## src/rtl/divu_seq_unit_if.sv

```systemverilog
// Bus between ALU control / HiLo stage and the sequential unsigned divider.
// Carries function code, operands, status, results and the FSM debug state.
interface divu_seq_unit_if #(
  parameter int WIDTH = 32
);
  // Start: Signal==FUNCT_DIVU sampled in IDLE launches one op (operands sampled
  // on that edge). Completion: done is high for exactly one cycle and HiOut/LoOut/
  // div_zero are valid from that cycle until the next start. No backpressure.
  logic [5:0]       Signal;
  logic [WIDTH-1:0] dataA;
  logic [WIDTH-1:0] dataB;
  logic             busy;
  logic             done;
  logic             div_zero;
  logic [WIDTH-1:0] HiOut;
  logic [WIDTH-1:0] LoOut;
  logic [1:0]       dbg_state;

  modport master (
    output Signal, dataA, dataB,
    input  busy, done, div_zero, HiOut, LoOut, dbg_state
  );

  modport slave (
    input  Signal, dataA, dataB,
    output busy, done, div_zero, HiOut, LoOut, dbg_state
  );
endinterface

```

## src/rtl/divu_seq_unit.sv

```systemverilog
// Sequential restoring unsigned divider: one quotient bit per clock, HI=remainder, LO=quotient.
// Optional macro DIVU_DBZ_FAST_EN: a zero divisor skips the iterations and completes next edge.
module divu_seq_unit #(
  parameter int         WIDTH      = 32,
  parameter logic [5:0] FUNCT_DIVU = 6'b011011
) (
  input  logic            clk,
  input  logic            rst,
  divu_seq_unit_if.slave  bus
);
  localparam int CNT_W = $clog2(WIDTH) + 1;

  localparam logic [1:0] S_IDLE = 2'd0;
  localparam logic [1:0] S_RUN  = 2'd1;
  localparam logic [1:0] S_DONE = 2'd2;
  localparam logic [1:0] S_HOLD = 2'd3;

  logic [1:0]       r_state;
  logic [CNT_W-1:0] r_cnt;
  logic [WIDTH-1:0] r_rem;
  logic [WIDTH-1:0] r_dvd;
  logic [WIDTH-1:0] r_dvs;
  logic             r_div_zero;
  logic [WIDTH-1:0] r_hi;
  logic [WIDTH-1:0] r_lo;

  logic             w_start;
  logic [WIDTH:0]   w_rem_sh;
  logic             w_ge;
  logic [WIDTH-1:0] w_rem_next;
  logic [WIDTH-1:0] w_dvd_next;
  logic             w_last;

  assign w_start    = (bus.Signal == FUNCT_DIVU);
  // Partial remainder is always below the divisor, so the subtraction fits in WIDTH bits.
  assign w_rem_sh   = {r_rem, r_dvd[WIDTH-1]};
  assign w_ge       = (w_rem_sh >= {1'b0, r_dvs});
  assign w_rem_next = w_rem_sh[WIDTH-1:0] - (w_ge ? r_dvs : '0);
  assign w_dvd_next = {r_dvd[WIDTH-2:0], w_ge};
  assign w_last     = (r_cnt == CNT_W'(WIDTH - 1));

  always_ff @(posedge clk) begin
    if (rst) begin
      r_state    <= S_IDLE;
      r_cnt      <= '0;
      r_rem      <= '0;
      r_dvd      <= '0;
      r_dvs      <= '0;
      r_div_zero <= 1'b0;
      r_hi       <= '0;
      r_lo       <= '0;
    end else begin
      case (r_state)
        S_IDLE: begin
          if (w_start) begin
            r_dvd      <= bus.dataA;
            r_dvs      <= bus.dataB;
            r_rem      <= '0;
            r_cnt      <= '0;
            r_div_zero <= (bus.dataB == '0);
            r_state    <= S_RUN;
          end
        end
        S_RUN: begin
`ifdef DIVU_DBZ_FAST_EN
          if (r_div_zero) begin
            r_hi    <= r_dvd;
            r_lo    <= '1;
            r_state <= S_DONE;
          end else begin
            r_rem <= w_rem_next;
            r_dvd <= w_dvd_next;
            r_cnt <= r_cnt + 1'b1;
            if (w_last) begin
              r_hi    <= w_rem_next;
              r_lo    <= w_dvd_next;
              r_state <= S_DONE;
            end
          end
`else
          r_rem <= w_rem_next;
          r_dvd <= w_dvd_next;
          r_cnt <= r_cnt + 1'b1;
          if (w_last) begin
            r_hi    <= w_rem_next;
            r_lo    <= w_dvd_next;
            r_state <= S_DONE;
          end
`endif
        end
        S_DONE: r_state <= S_HOLD;
        // A DIVU code held by control must not launch a second op.
        S_HOLD: if (!w_start) r_state <= S_IDLE;
        default: r_state <= S_IDLE;
      endcase
    end
  end

  assign bus.busy      = (r_state == S_RUN);
  assign bus.done      = (r_state == S_DONE);
  assign bus.div_zero  = r_div_zero;
  assign bus.HiOut     = r_hi;
  assign bus.LoOut     = r_lo;
  assign bus.dbg_state = r_state;
endmodule

```

## src/flat_wrapper.sv

```systemverilog
// flat-port wrapper written by rule: the top's interface ports become plain ports
module divu_seq_unit_flat 
#(
  parameter int         WIDTH      = 32,
  parameter logic [5:0] FUNCT_DIVU = 6'b011011
)
  (clk, rst, bus_Signal, bus_dataA, bus_dataB, bus_busy, bus_done, bus_div_zero, bus_HiOut, bus_LoOut, bus_dbg_state);
  divu_seq_unit_if #(.WIDTH(WIDTH)) bus_i ();
  input  logic clk;
  input  logic rst;
  input wire logic [$bits(bus_i.Signal)-1:0] bus_Signal;
  input wire logic [$bits(bus_i.dataA)-1:0] bus_dataA;
  input wire logic [$bits(bus_i.dataB)-1:0] bus_dataB;
  output wire logic [$bits(bus_i.busy)-1:0] bus_busy;
  output wire logic [$bits(bus_i.done)-1:0] bus_done;
  output wire logic [$bits(bus_i.div_zero)-1:0] bus_div_zero;
  output wire logic [$bits(bus_i.HiOut)-1:0] bus_HiOut;
  output wire logic [$bits(bus_i.LoOut)-1:0] bus_LoOut;
  output wire logic [$bits(bus_i.dbg_state)-1:0] bus_dbg_state;
  assign bus_i.Signal = bus_Signal;
  assign bus_i.dataA = bus_dataA;
  assign bus_i.dataB = bus_dataB;
  assign bus_busy = bus_i.busy;
  assign bus_done = bus_i.done;
  assign bus_div_zero = bus_i.div_zero;
  assign bus_HiOut = bus_i.HiOut;
  assign bus_LoOut = bus_i.LoOut;
  assign bus_dbg_state = bus_i.dbg_state;
  divu_seq_unit #(.WIDTH(WIDTH), .FUNCT_DIVU(FUNCT_DIVU)) u_core (.clk(clk), .rst(rst), .bus(bus_i));
endmodule
```

## config.mk

```make
export PLATFORM = ihp-sg13g2
export DESIGN_NAME = divu_seq_unit_flat
export DESIGN_NICKNAME = d
export VERILOG_FILES = /design/src/rtl/divu_seq_unit_if.sv /design/src/rtl/divu_seq_unit.sv /design/src/flat_wrapper.sv
export SDC_FILE = /design/constraint.sdc
export NUM_CORES = 1
export LEC_CHECK = 0
export BUFFER_PORTS_ARGS = -buffer_cell sg13g2_buf_4
export CORE_ASPECT_RATIO = 0.75
export CORE_UTILIZATION = 45
export CTS_BUF_LIST = sg13g2_buf_8
export CTS_CLUSTER_DIAMETER = 30
export DETAILED_ROUTE_END_ITERATION = 8
export PLACE_DENSITY = 0.71
export REMOVE_ABC_BUFFERS = 1
export SLEW_MARGIN = 10
export SYNTH_ARGS = -nofsm -noshare
export SYNTH_HDL_FRONTEND = slang
export SYNTH_SLANG_ARGS = --single-unit
export TNS_END_PERCENT = 5
```

## constraint.sdc

```tcl
create_clock -name clk -period 3.57 [get_ports clk]
set_input_delay 0.714 -clock clk [delete_from_list [all_inputs] [get_ports clk]]
set_output_delay 0.714 -clock clk [all_outputs]
set_load 0.005 [all_outputs]
```

==> impl_summary.txt, run 1 <==
----------------------------------------------------
[STA]
  Hold Fails Final Rpt ... 0
  Post-route clock skew ... 0.0157 ns
  Max Clk Rate ... 295 MHz
  Number of max-fanout violations in the final report ... 1
  Hold Slack ... 0.299 ns
  Slew at the pin closest to its max-slew limit ... 0.562 ns
  Setup-violating endpoint count in the final report ... 0
  Relative slew slack ... 0.776
  Minimum period implied by the final worst setup slack ... 3.39 ns
  Final worst-path cycle share ... 0.950
  Final number of max-transition violations ... 0

[Power and ir drop]
  Power density over the cells ... 188 nW/um^2
  Pleak ... 1360 nW
  Combinational share of power ... 0.102
  Switching fraction of total power ... 0.194
  Internal power contribution ... 3.77 mW
  Part of the power in the clock network ... 0.345
  Maximum vdd drop ... 0.00529 V
  Sw Pwr ... 908 uW
  Sequential cell fraction of total power ... 0.553
  Total power draw ... 4.68 mW

[Floorplanning]
  Initial Util ... 0.459
  Height of the die ... 219 um
  Core Region ... 44500 um^2
  FP Rows ... 48
  Well tap count ... 0
  Die area ... 61600 um^2
  Number of ports placed on the die boundary ... 141
  Horizontal die dimension ... 281 um

[Route]
  Drt first pass iters ... 7
  DRC violations left ... 0
  Vias per cell ... 5.97
  Wire length after detailed routing ... 47700 um
  Violation count after the first detailed-routing iteration ... 651
  Post-route ant nets ... 0
  Mean routed wirelength per cell ... 25.5 um
  Total via count after detailed routing ... 11152

[Clock network]
  Clock latency on the worst-skew pair ... 0.32 ns
  Clock transition at the registers of the reported paths ... 0.03 ns
  Root buffer cell ... sg13g2_buf_8
  Maximum clock path buffer count ... 3
  Clock tree from TritonCTS ... done
  Clock H-tree levels ... 5
  TritonCTS Buffers ... 49
  Sink Count ... 169

[Layout]
  Final design area excluding fillers ... 24900 um^2
  Final Non-Filler Cells ... 1869
  Ratio of cells with drive above 1 in the final layout ... 0.116
  # diodes ... 0
  Number of nets in the final layout ... 1934
  Syn-to-layout area delta ... 21.8%

[Global route]
  Initial antenna violation count ... 0
  Total gr overflow ... 0
  Global-route wire length before repair ... 74600 um
  Via count of the first global-routing pass ... 11274
  Total track usage ... 0.102
  Maximum number of pins on one net before global-route repair ... 17

[Worst setup path]
  Slowest cell delay on critical path ... 0.27 ns
  CP startpoint kind ... register
  Worst path required time ... 3.76 ns
  Crit path cell chain ... xnor2_1 > and4_1 > and4_1 > nand4_1 > nand4_1 > buf_2 > buf_1 > nand2_1 > o21ai_1 > nand4_1 > nand4_1 > o21ai_1 > a21o_1 > o21ai_1 > a221oi_1 > buf_2 > o21ai_1 > buf_1 > a21o_1 > nand3_1 > xnor2_1 > a21oi_1
  CP Class ... reg -> reg
  Critical-path maximum fanout ... 8
  Critical path arrival ... 3.59 ns
  Cell type of the slowest stage on the worst timing path ... sg13g2_dfrbpq_1
  Setup crit end kind ... register

[Yosys]
  Fraction of synthesized cell area taken by the top area cell type ... 0.406
  Distinct cells, synth ... 35
  Post-Syn Area ... 20400 um^2
  Flip-flop and latch count after synthesis ... 169
  Count of yosys warnings during synthesis ... 1
  Mean post-synth cell area ... 13.7 um^2
  Most used flip-flop cell after synthesis ... sg13g2_dfrbpq_1
  Dominant cells by area after synthesis ... sg13g2_dfrbpq_1, sg13g2_nand2_1, sg13g2_a21oi_1
  Number of instances in the synthesized netlist ... 1485
  Share of the yosys chip area belonging to registers ... 0.406
  Cell type with the largest total area after synthesis ... sg13g2_dfrbpq_1

[Status]
  Result of the run ... complete, but fails checks
  Failing checks ... fanout limit

[Place]
  Cell area reported after detailed placement ... 23500 um^2
  Global placer's final weighted congestion ... 0.528
  Count of buffers from port buffering ... 140
  HPWL after detailed placement ... 38200 um
  Total placed cells including tap cells ... 1797

[Job]
  Max-cap violations ... 0

[Worst hold path]
  Type of the most critical hold path ... reg -> reg

----------------------------------------------------
## cell usage after synthesis (23+ instances only)
master,count
sg13g2_and2_1,24
sg13g2_buf_1,102
sg13g2_nand2_1,234
sg13g2_nand3_1,85
sg13g2_buf_2,25
sg13g2_mux2_1,33
sg13g2_dfrbpq_1,169
sg13g2_xnor2_1,46
sg13g2_nand2b_1,43
sg13g2_nand4_1,23
sg13g2_nor2b_1,35
sg13g2_nor2_1,149
sg13g2_a21oi_1,172
sg13g2_nor3_1,60
sg13g2_o21ai_1,91
sg13g2_inv_1,37
## cell type report
type | count | area, um^2
tie cells | 169 | 1230
repair buffers | 302 | 3240
inverters | 37 | 201
clock buffers | 49 | 1160
clock inverters | 9 | 49.0
multi-input cells | 1134 | 10700
flip-flops and latches | 169 | 8280
fillers | 2524 | 19600
## placed cells by master, fill, tap and decap left out, drive strengths merged, types with 8 or more instances in the layout
master  instances
a221oi         14
or2            11
o21ai          91
nor3           62
and4            8
tiehi         169
and3            8
a21oi         173
xnor2          46
nor2b          35
dfrbpq        169
nand3          85
buf           351
a22oi          21
nor2          151
nand2b         43
mux2           33
xor2           16
inv            46
nor4           23
nand3b          8
and2           24
nand2         235
nand4          23
a21o           14
## per-stage QoR
| stage | setup WS (ns) | utilization | TNS, ns |
|---|---|---|---|
| final | 0.177 | 0.559 | 0 |
| after CTS | 0.00135 | 0.556 | 0 |
| after global placement | 0.0723 | 0.528 | 0 |
| after floorplan | -0.158 | - | -4.21 |
| after detailed placement | -0.0834 | 0.528 | -0.166 |
| after global routing | -0.0252 | 0.559 | -0.0431 |
## power by group through the flow
stage / logic, mW / clock network (mW) / registers (mW)
2_1_floorplan: 0.251 / 0 / 2.61
4_1_cts: 0.452 / 1.64 / 2.59
3_5_place_dp: 0.448 / 0 / 2.61
5_1_grt: 0.521 / 1.72 / 2.59
6_report: 0.478 / 1.62 / 2.59
3_3_place_gp: 0.443 / 0 / 2.61
## worst max-delay path, delay by kind of cell, from the launching register on
kind | cells | cell delay, ns
AO/OA/AOI/OAI | 8 | 1.08
XOR/XNOR | 2 | 0.28
AND/OR/NAND/NOR | 8 | 1.12
buffers and inverters | 4 | 0.53
flip-flops | 1 | 0.27
## final timing paths
kind                                           start                   end  slack, ns  cells after the start
worst max-delay path                u_core.r_rem[24]  u_core.bus.HiOut[31]       0.18                     22
worst min-delay path            u_core.bus.LoOut[19]  u_core.bus.LoOut[19]       0.30                      2
worst max register to register      u_core.r_rem[24]  u_core.bus.HiOut[31]       0.18                     22
worst min register to register  u_core.bus.LoOut[19]  u_core.bus.LoOut[19]       0.30                      2
## metal layers
metal / wire length, um / track usage / up-vias
Metal2: 23600 / 0.238 / 5127
Metal4: 1480 / 0.00127 / 6
Metal1: - / - / 5760
Metal3: 22500 / 0.173 / 259
Metal5: 22 / 0 / -
## registers in the layout, indices dropped and copies added (netlist names)
name	cells
u_core.r_dvs	32
u_core.r_dvd	32
u_core.r_rem	32
u_core.bus.HiOut	32
u_core.bus.dbg_state	2
u_core.bus.LoOut	32
u_core.bus.div_zero	1
u_core.r_cnt	6
## cell families after synthesis
kind of cell	count (synthesis)	synth area share
buffers and inverters	181	0.0702
DFF	169	0.406
muxes	33	0.0293
xor gates and xnor gates	62	0.0441
other	1	0.000356
and+or+nand+nor	726	0.303
AOI/OAI and AO/OA	313	0.147
## what timing repair did
| item | 4_1_cts | 5_1_grt |
|---|---|---|
| pin swaps | 1 | 7 |
| hold buffers | 0 | 0 |
| resized for setup | 0 | 5 |
| setup buffers | 2 | 12 |
| endpoints found under the setup margin | 4 | 16 |
(Power assumes the default switching activity.)
==> run 2: changes to the inputs <==
--- a/config.mk
+++ b/config.mk
@@ -12,7 +12,6 @@
 export CTS_CLUSTER_DIAMETER = 30
 export DETAILED_ROUTE_END_ITERATION = 8
 export PLACE_DENSITY = 0.71
-export REMOVE_ABC_BUFFERS = 1
 export SLEW_MARGIN = 10
 export SYNTH_ARGS = -nofsm -noshare
 export SYNTH_HDL_FRONTEND = slang
==> impl_summary.txt, run 2 (same netlist as run 1, synthesis figures left out) <==
----------------------------------------------------
[Clock network]
  Clock latency on the worst-skew pair ... 0.31 ns (about the same)
  Clock transition at the registers of the reported paths ... 0.03 ns (about the same)
  Sink Count ... 169 (unchanged)
  Maximum clock path buffer count ... 3 (unchanged)
  Root buffer cell ... sg13g2_buf_8
  TritonCTS Buffers ... 49 (unchanged)
  Clock H-tree levels ... 5 (unchanged)
  Clock tree from TritonCTS ... done
  Number of hold buffers added after cts ... 0 (unchanged)

[Worst setup path]
  Setup crit end kind ... register
  Critical path arrival ... 3.55 ns (-0.04 ns)
  Worst path required time ... 3.76 ns (about the same)
  CP Class ... reg -> reg
  Cell type of the slowest stage on the worst timing path ... sg13g2_dfrbpq_1
  Crit path cell chain ... xor2_1 > nor4_1 > a221oi_1 > o21ai_1 > o21ai_1 > nand4_1 > buf_2 > buf_1 > nand3_1 > a22oi_1 > nand3_1 > a21o_1 > a21o_1 > o21ai_1 > a221oi_1 > buf_2 > o21ai_1 > a21o_1 > nand3_1 > or4_1 > nand3_1
  Slowest cell delay on critical path ... 0.29 ns (+0.02 ns)
  CP startpoint kind ... register
  Critical-path maximum fanout ... 8 (unchanged)

[STA]
  Hold Fails Final Rpt ... 0 (unchanged)
  Number of max-fanout violations in the final report ... 1 (unchanged)
  Post-route clock skew ... 0.00915 ns (-0.00656 ns)
  Relative slew slack ... 0.771 (-0.00523)
  Unrepaired setup endpoints after global routing ... no
  Max Clk Rate ... 297 MHz (+0.90%)
  TNS Setup ... 0 ns (unchanged)
  Final number of max-transition violations ... 0 (unchanged)
  Minimum period implied by the final worst setup slack ... 3.36 ns (-0.0302 ns)
  Slew at the pin closest to its max-slew limit ... 0.575 ns (+0.0131 ns)
  Final worst-path cycle share ... 0.942 (-0.00846)
  Setup-violating endpoint count in the final report ... 0 (unchanged)

[Global route]
  Via count of the first global-routing pass ... 11218 (-0.50%)
  Total track usage ... 0.0991 (-0.00248)
  Initial antenna violation count ... 0 (unchanged)
  Maximum number of pins on one net before global-route repair ... 17 (unchanged)
  Total gr overflow ... 0 (unchanged)
  Global-route wire length before repair ... 73500 um (-1.5%)

[Status]
  Failing checks ... fanout limit
  Result of the run ... complete, but fails checks

[Route]
  Wire length after detailed routing ... 46900 um (-1.6%)
  DRC violations left ... 0 (unchanged)
  Drt first pass iters ... 4 (-3)
  Mean routed wirelength per cell ... 25.2 um (-1.0%)
  Post-route ant nets ... 0 (unchanged)
  Vias per cell ... 5.97 (about the same)
  Total via count after detailed routing ... 11095 (-0.51%)
  Violation count after the first detailed-routing iteration ... 614 (-5.7%)

[Floorplanning]
  Number of ports placed on the die boundary ... 141 (unchanged)
  Well tap count ... 0 (unchanged)
  Core Region ... 44500 um^2 (unchanged)
  Height of the die ... 219 um (unchanged)
  Horizontal die dimension ... 281 um (unchanged)
  FP Rows ... 48 (unchanged)
  Initial Util ... 0.459 (unchanged)
  Die area ... 61600 um^2 (unchanged)

[Layout]
  # diodes ... 0 (unchanged)
  Number of nets in the final layout ... 1923 (-0.57%)
  Final core area utilization ... 0.556 (-0.00232)
  Ratio of cells with drive above 1 in the final layout ... 0.114 (-0.00201)
  Most common library cell in the layout ignoring fill and taps ... sg13g2_nand2_1
  Most frequent cells in the layout ... sg13g2_nand2_1, sg13g2_a21oi_1, sg13g2_tiehi
  Syn-to-layout area delta ... 21.3%

[Power and ir drop]
  Maximum vdd drop ... 0.00321 V (-39%)
  Pleak ... 1370 nW (+0.94%)
  Power density over the cells ... 189 nW/um^2 (+0.30%)

[Job]
  Max-cap violations ... 0 (unchanged)

[Place]
  HPWL after detailed placement ... 37800 um (-1.0%)
  Global placer's final weighted congestion ... 0.541 (+2.5%)
  Count of buffers from port buffering ... 140 (unchanged)

[Worst hold path]
  Type of the most critical hold path ... reg -> reg

----------------------------------------------------
run 2: changes by cell type in the layout (fill, tap and decap cells not counted), sizes merged:
cell  previous run  this run
buf            351       340
run 2: repair_timing:
item                                    CTS  global route
gates resized for setup                   0             7
setup buffers                             0             7
endpoints found under the setup margin    0            11
run 2: area by class of cell:
type | instances | area (um^2)
timing repair buffer | 291 | 3140
multi-input combinational | 1134 | 10700
clock buffer | 49 | 1160
clock inverter | 9 | 49.0
sequential | 169 | 8280
tie | 169 | 1230
inverter | 37 | 203
fill | 2501 | 19700
run 2: per-layer routing:
| metal | wire [um] | vias up | global-route usage |
|---|---|---|---|
| Metal2 | 23700 | 5075 | 0.236 |
| Metal5 | 28 | - | 0 |
| Metal4 | 1400 | 5 | 0.000849 |
| Metal3 | 21800 | 286 | 0.166 |
| Metal1 | - | 5729 | - |
run 2: report_power, final:
group	switching, mW	total [mW]	internal, mW
sequential	0.00880	2.59	2.58
clock	0.620	1.63	1.01
combinational	0.284	0.454	0.170
total	0.913	4.68	3.76
run 2: critical path, delay by kind of cell, from the launching register on:
family / cells / cell delay (ns)
xor gates and xnor gates: 1 / 0.11
buffers and inverters: 3 / 0.42
and+or+nand+nor: 7 / 0.93
AOI/OAI and AO/OA: 10 / 1.46
DFF: 1 / 0.29
run 2: per-stage QoR:
step / std cells / hold WS, ns / area (um^2) / power, mW / setup slack (ns)
floorplan: 1653 / 0.280 / 21600 / 2.90 / 0.793
global placement: 1793 / 0.291 / 23500 / 3.04 / 0.274
detailed placement: 1793 / 0.297 / 23500 / 3.04 / 0.206
CTS: 1851 / 0.305 / 24700 / 4.67 / 0.188
global route: 1858 / 0.314 / 24800 / 4.82 / 0.000613
finish: 1858 / 0.299 / 24800 / 4.68 / 0.208
run 2: final timing paths:
path                       start             endpoint  slack (ns)  cells past startpoint
max              u_core.r_rem[3]     u_core.r_rem[30]        0.21                     21
min          u_core.bus.HiOut[6]  u_core.bus.HiOut[6]        0.30                      2
max reg2reg      u_core.r_rem[3]     u_core.r_rem[30]        0.21                     21
min reg2reg  u_core.bus.HiOut[6]  u_core.bus.HiOut[6]        0.30                      2
==> run 3: changes to the inputs <==
--- a/config.mk
+++ b/config.mk
@@ -11,7 +11,6 @@
 export CTS_BUF_LIST = sg13g2_buf_8
 export CTS_CLUSTER_DIAMETER = 30
 export DETAILED_ROUTE_END_ITERATION = 8
-export PLACE_DENSITY = 0.71
 export SLEW_MARGIN = 10
 export SYNTH_ARGS = -nofsm -noshare
 export SYNTH_HDL_FRONTEND = slang
==> impl_summary.txt, run 3 (same netlist as run 1, synthesis figures left out) <==
----------------------------------------------------
[Status]
  Result of the run ... complete, but fails checks
  Failing checks ... fanout limit

[Worst hold path]
  Type of the most critical hold path ... reg -> reg
  WHS Path Cells ... 2 (unchanged)
  Hold worst-path end ... u_core.bus.LoOut[5]
  Worst Hold Launch ... u_core.bus.LoOut[5]

[Clock network]
  Clock latency on the worst-skew pair ... 0.31 ns (about the same)
  TritonCTS Buffers ... 49 (unchanged)
  Clock transition at the registers of the reported paths ... 0.03 ns (about the same)
  Maximum clock path buffer count ... 3 (unchanged)
  Root buffer cell ... sg13g2_buf_8
  Clock H-tree levels ... 5 (unchanged)
  Clock tree from TritonCTS ... done
  Sink Count ... 169 (unchanged)

[Layout]
  Final-layout fill cell count ... 2600 (+4.0%)
  Most common library cell in the layout ignoring fill and taps ... sg13g2_nand2_1
  Syn-to-layout area delta ... 22.0%
  Ratio of cells with drive above 1 in the final layout ... 0.115 (+0.00129)
  Final core area utilization ... 0.559 (+0.00322)
  Area of the multi-input gates ... 10700 um^2 (+0.19%)
  # diodes ... 0 (unchanged)
  Final design area excluding fillers ... 24900 um^2 (+0.58%)
  Register area ... 8280 um^2 (about the same)
  Number of nets in the final layout ... 1937 (+0.73%)
  Most frequent cells in the layout ... sg13g2_nand2_1, sg13g2_a21oi_1, sg13g2_dfrbpq_1, sg13g2_tiehi, sg13g2_buf_1

[Global route]
  Via count of the first global-routing pass ... 11346 (+1.1%)
  Total gr overflow ... 0 (unchanged)
  Global-route wire length before repair ... 75200 um (+2.4%)
  Initial antenna violation count ... 0 (unchanged)
  Total track usage ... 0.102 (+0.00272)
  Maximum number of pins on one net before global-route repair ... 17 (unchanged)

[Worst setup path]
  CP startpoint kind ... register
  Worst r2r path cells ... 23 (+9.5%)
  CP Class ... reg -> reg
  Endpoint of the lowest-slack register-to-register path ... u_core.r_rem[30]
  Most repeated library cell on the critical path ... sg13g2_nand3_1
  Total buffers and inverters traversed by the critical path ... 5 (+2)
  Cell type of the slowest stage on the worst timing path ... sg13g2_and3_2
  Setup crit end kind ... register
  Top cell family by delay on the critical path ... simple AND/OR/NAND/NOR gates
  Beginning of the worst register-to-register path ... u_core.r_rem[25]
  Critical-path maximum fanout ... 8 (unchanged)
  Flop2flop setup slack ... 0.18 ns (-0.03 ns)
  Worst path required time ... 3.76 ns (about the same)
  Crit path cell chain ... buf_1 > nand2b_1 > and4_1 > and4_1 > o21ai_1 > and3_2 > nand4_1 > nand2_2 > buf_2 > buf_1 > o21ai_1 > a22oi_1 > buf_2 > nand3_1 > nand3_1 > a22oi_1 > a221oi_1 > buf_2 > o21ai_1 > nand3_1 > nand3_1 > or4_1 > nand3_1
  Critical path arrival ... 3.58 ns (+0.03 ns)
  Slowest cell delay on critical path ... 0.22 ns (-0.07 ns)

[STA]
  Minimum period implied by the final worst setup slack ... 3.39 ns (+0.0270 ns)
  Setup-violating endpoint count in the final report ... 0 (unchanged)
  Hold Fails Final Rpt ... 0 (unchanged)
  Final worst-path cycle share ... 0.949 (+0.00758)
  Slew at the pin closest to its max-slew limit ... 0.562 ns (-0.0131 ns)
  Unrepaired setup endpoints after global routing ... yes
  Number of max-fanout violations in the final report ... 1 (unchanged)
  Post-route clock skew ... 0.00972 ns (+0.000570 ns)
  Relative slew slack ... 0.776 (+0.00524)
  Final number of max-transition violations ... 0 (unchanged)
  Max Clk Rate ... 295 MHz (-0.80%)
  Hold Slack ... 0.297 ns (-0.00237 ns)

[Job]
  Max-cap violations ... 0 (unchanged)

[Place]
  Global placer's final weighted congestion ... 0.546 (+0.87%)
  Count of buffers from port buffering ... 140 (unchanged)
  Cell area reported after detailed placement ... 23500 um^2 (+0.22%)
  HPWL after detailed placement ... 38500 um (+1.9%)

[Power and ir drop]
  Pleak ... 1340 nW (-1.8%)
  Power density over the cells ... 188 nW/um^2 (-0.65%)
  Maximum vdd drop ... 0.00360 V (+12%)

[Floorplanning]
  Horizontal die dimension ... 281 um (unchanged)
  Initial Util ... 0.459 (unchanged)
  Die area ... 61600 um^2 (unchanged)
  FP Rows ... 48 (unchanged)
  Core Region ... 44500 um^2 (unchanged)
  Height of the die ... 219 um (unchanged)
  Number of ports placed on the die boundary ... 141 (unchanged)
  Well tap count ... 0 (unchanged)

[Route]
  Mean routed wirelength per cell ... 25.5 um (+0.85%)
  Post-route ant nets ... 0 (unchanged)
  Drt first pass iters ... 4 (unchanged)
  Total via count after detailed routing ... 11018 (-0.69%)
  Wire length after detailed routing ... 47700 um (+1.6%)
  DRC violations left ... 0 (unchanged)
  Vias per cell ... 5.89 (-1.4%)
  Violation count after the first detailed-routing iteration ... 521 (-15%)

----------------------------------------------------
-- run 3: cell count changes in the layout (fill, tap and decap cells not counted), sizes merged --
| cell | change |
|---|---|
| buf | +14 |
-- run 3: metal layers --
metal	global-route usage	routed length [um]
Metal2	0.234	23700
Metal3	0.177	22700
Metal5	0	24
Metal4	0.00184	1240
-- run 3: layout make-up --
cell class                      count  area share
Multi-Input combinational cell   1134       0.430
Sequential cell                   169       0.333
Timing Repair Buffer              305       0.131
Tie cell                          169      0.0493
Clock buffer                       49      0.0464
Inverter                           37     0.00809
Clock inverter                      9     0.00197
-- run 3: what timing repair did --
item / in CTS / in global routing
endpoints found under the hold margin: 0 / 0
gates resized for setup: 0 / 7
setup buffers: 0 / 15
hold buffers: 0 / 0
endpoints found under the setup margin: 0 / 16
-- run 3: worst max path at each step --
stage	from	end	slack [ns]	depth (start not counted)
global placement	u_core.r_dvs[25]	u_core.r_rem[30]	0.31	20
finish	u_core.r_rem[25]	u_core.r_rem[30]	0.18	23
detailed placement	u_core.r_dvs[25]	u_core.r_rem[30]	0.15	20
CTS	u_core.r_dvs[25]	u_core.r_rem[30]	0.10	20
global route	u_core.r_rem[25]	u_core.r_rem[30]	-0.02	23
floorplan	u_core.r_dvs[31]	u_core.r_rem[30]	0.79	20
-- run 3: power breakdown --
| part | internal [mW] | switching (mW) |
|---|---|---|
| Combinational | 0.185 | 0.299 |
| Sequential | 2.58 | 0.00848 |
| Clock | 1.01 | 0.588 |
| Total | 3.78 | 0.895 |
-- run 3: worst reg2reg max path: stages, from the launching register on --
cell and delay [ns]:
sg13g2_dfrbpq_1 0.19, sg13g2_buf_1 0.17, sg13g2_nand2b_1 0.16, sg13g2_and4_1 0.12
sg13g2_and4_1 0.12, sg13g2_o21ai_1 0.09, sg13g2_and3_2 0.22, sg13g2_nand4_1 0.18
sg13g2_nand2_2 0.16, sg13g2_buf_2 0.13, sg13g2_buf_1 0.18, sg13g2_o21ai_1 0.11
sg13g2_a22oi_1 0.20, sg13g2_buf_2 0.15, sg13g2_nand3_1 0.09, sg13g2_nand3_1 0.07
sg13g2_a22oi_1 0.08, sg13g2_a221oi_1 0.10, sg13g2_buf_2 0.13, sg13g2_o21ai_1 0.12
sg13g2_nand3_1 0.09, sg13g2_nand3_1 0.16, sg13g2_or4_1 0.20, sg13g2_nand3_1 0.04
-- run 3: through the flow --
step | total power, mW | setup slack [ns] | cells | TNS (ns)
floorplan | 2.90 | 0.793 | 1653 | 0
detailed placement | 3.06 | 0.153 | 1799 | 0
global placement | 3.06 | 0.313 | 1799 | 0
global route | 4.83 | -0.0228 | 1872 | -0.0354
finish | 4.67 | 0.181 | 1872 | 0
CTS | 4.66 | 0.102 | 1857 | 0
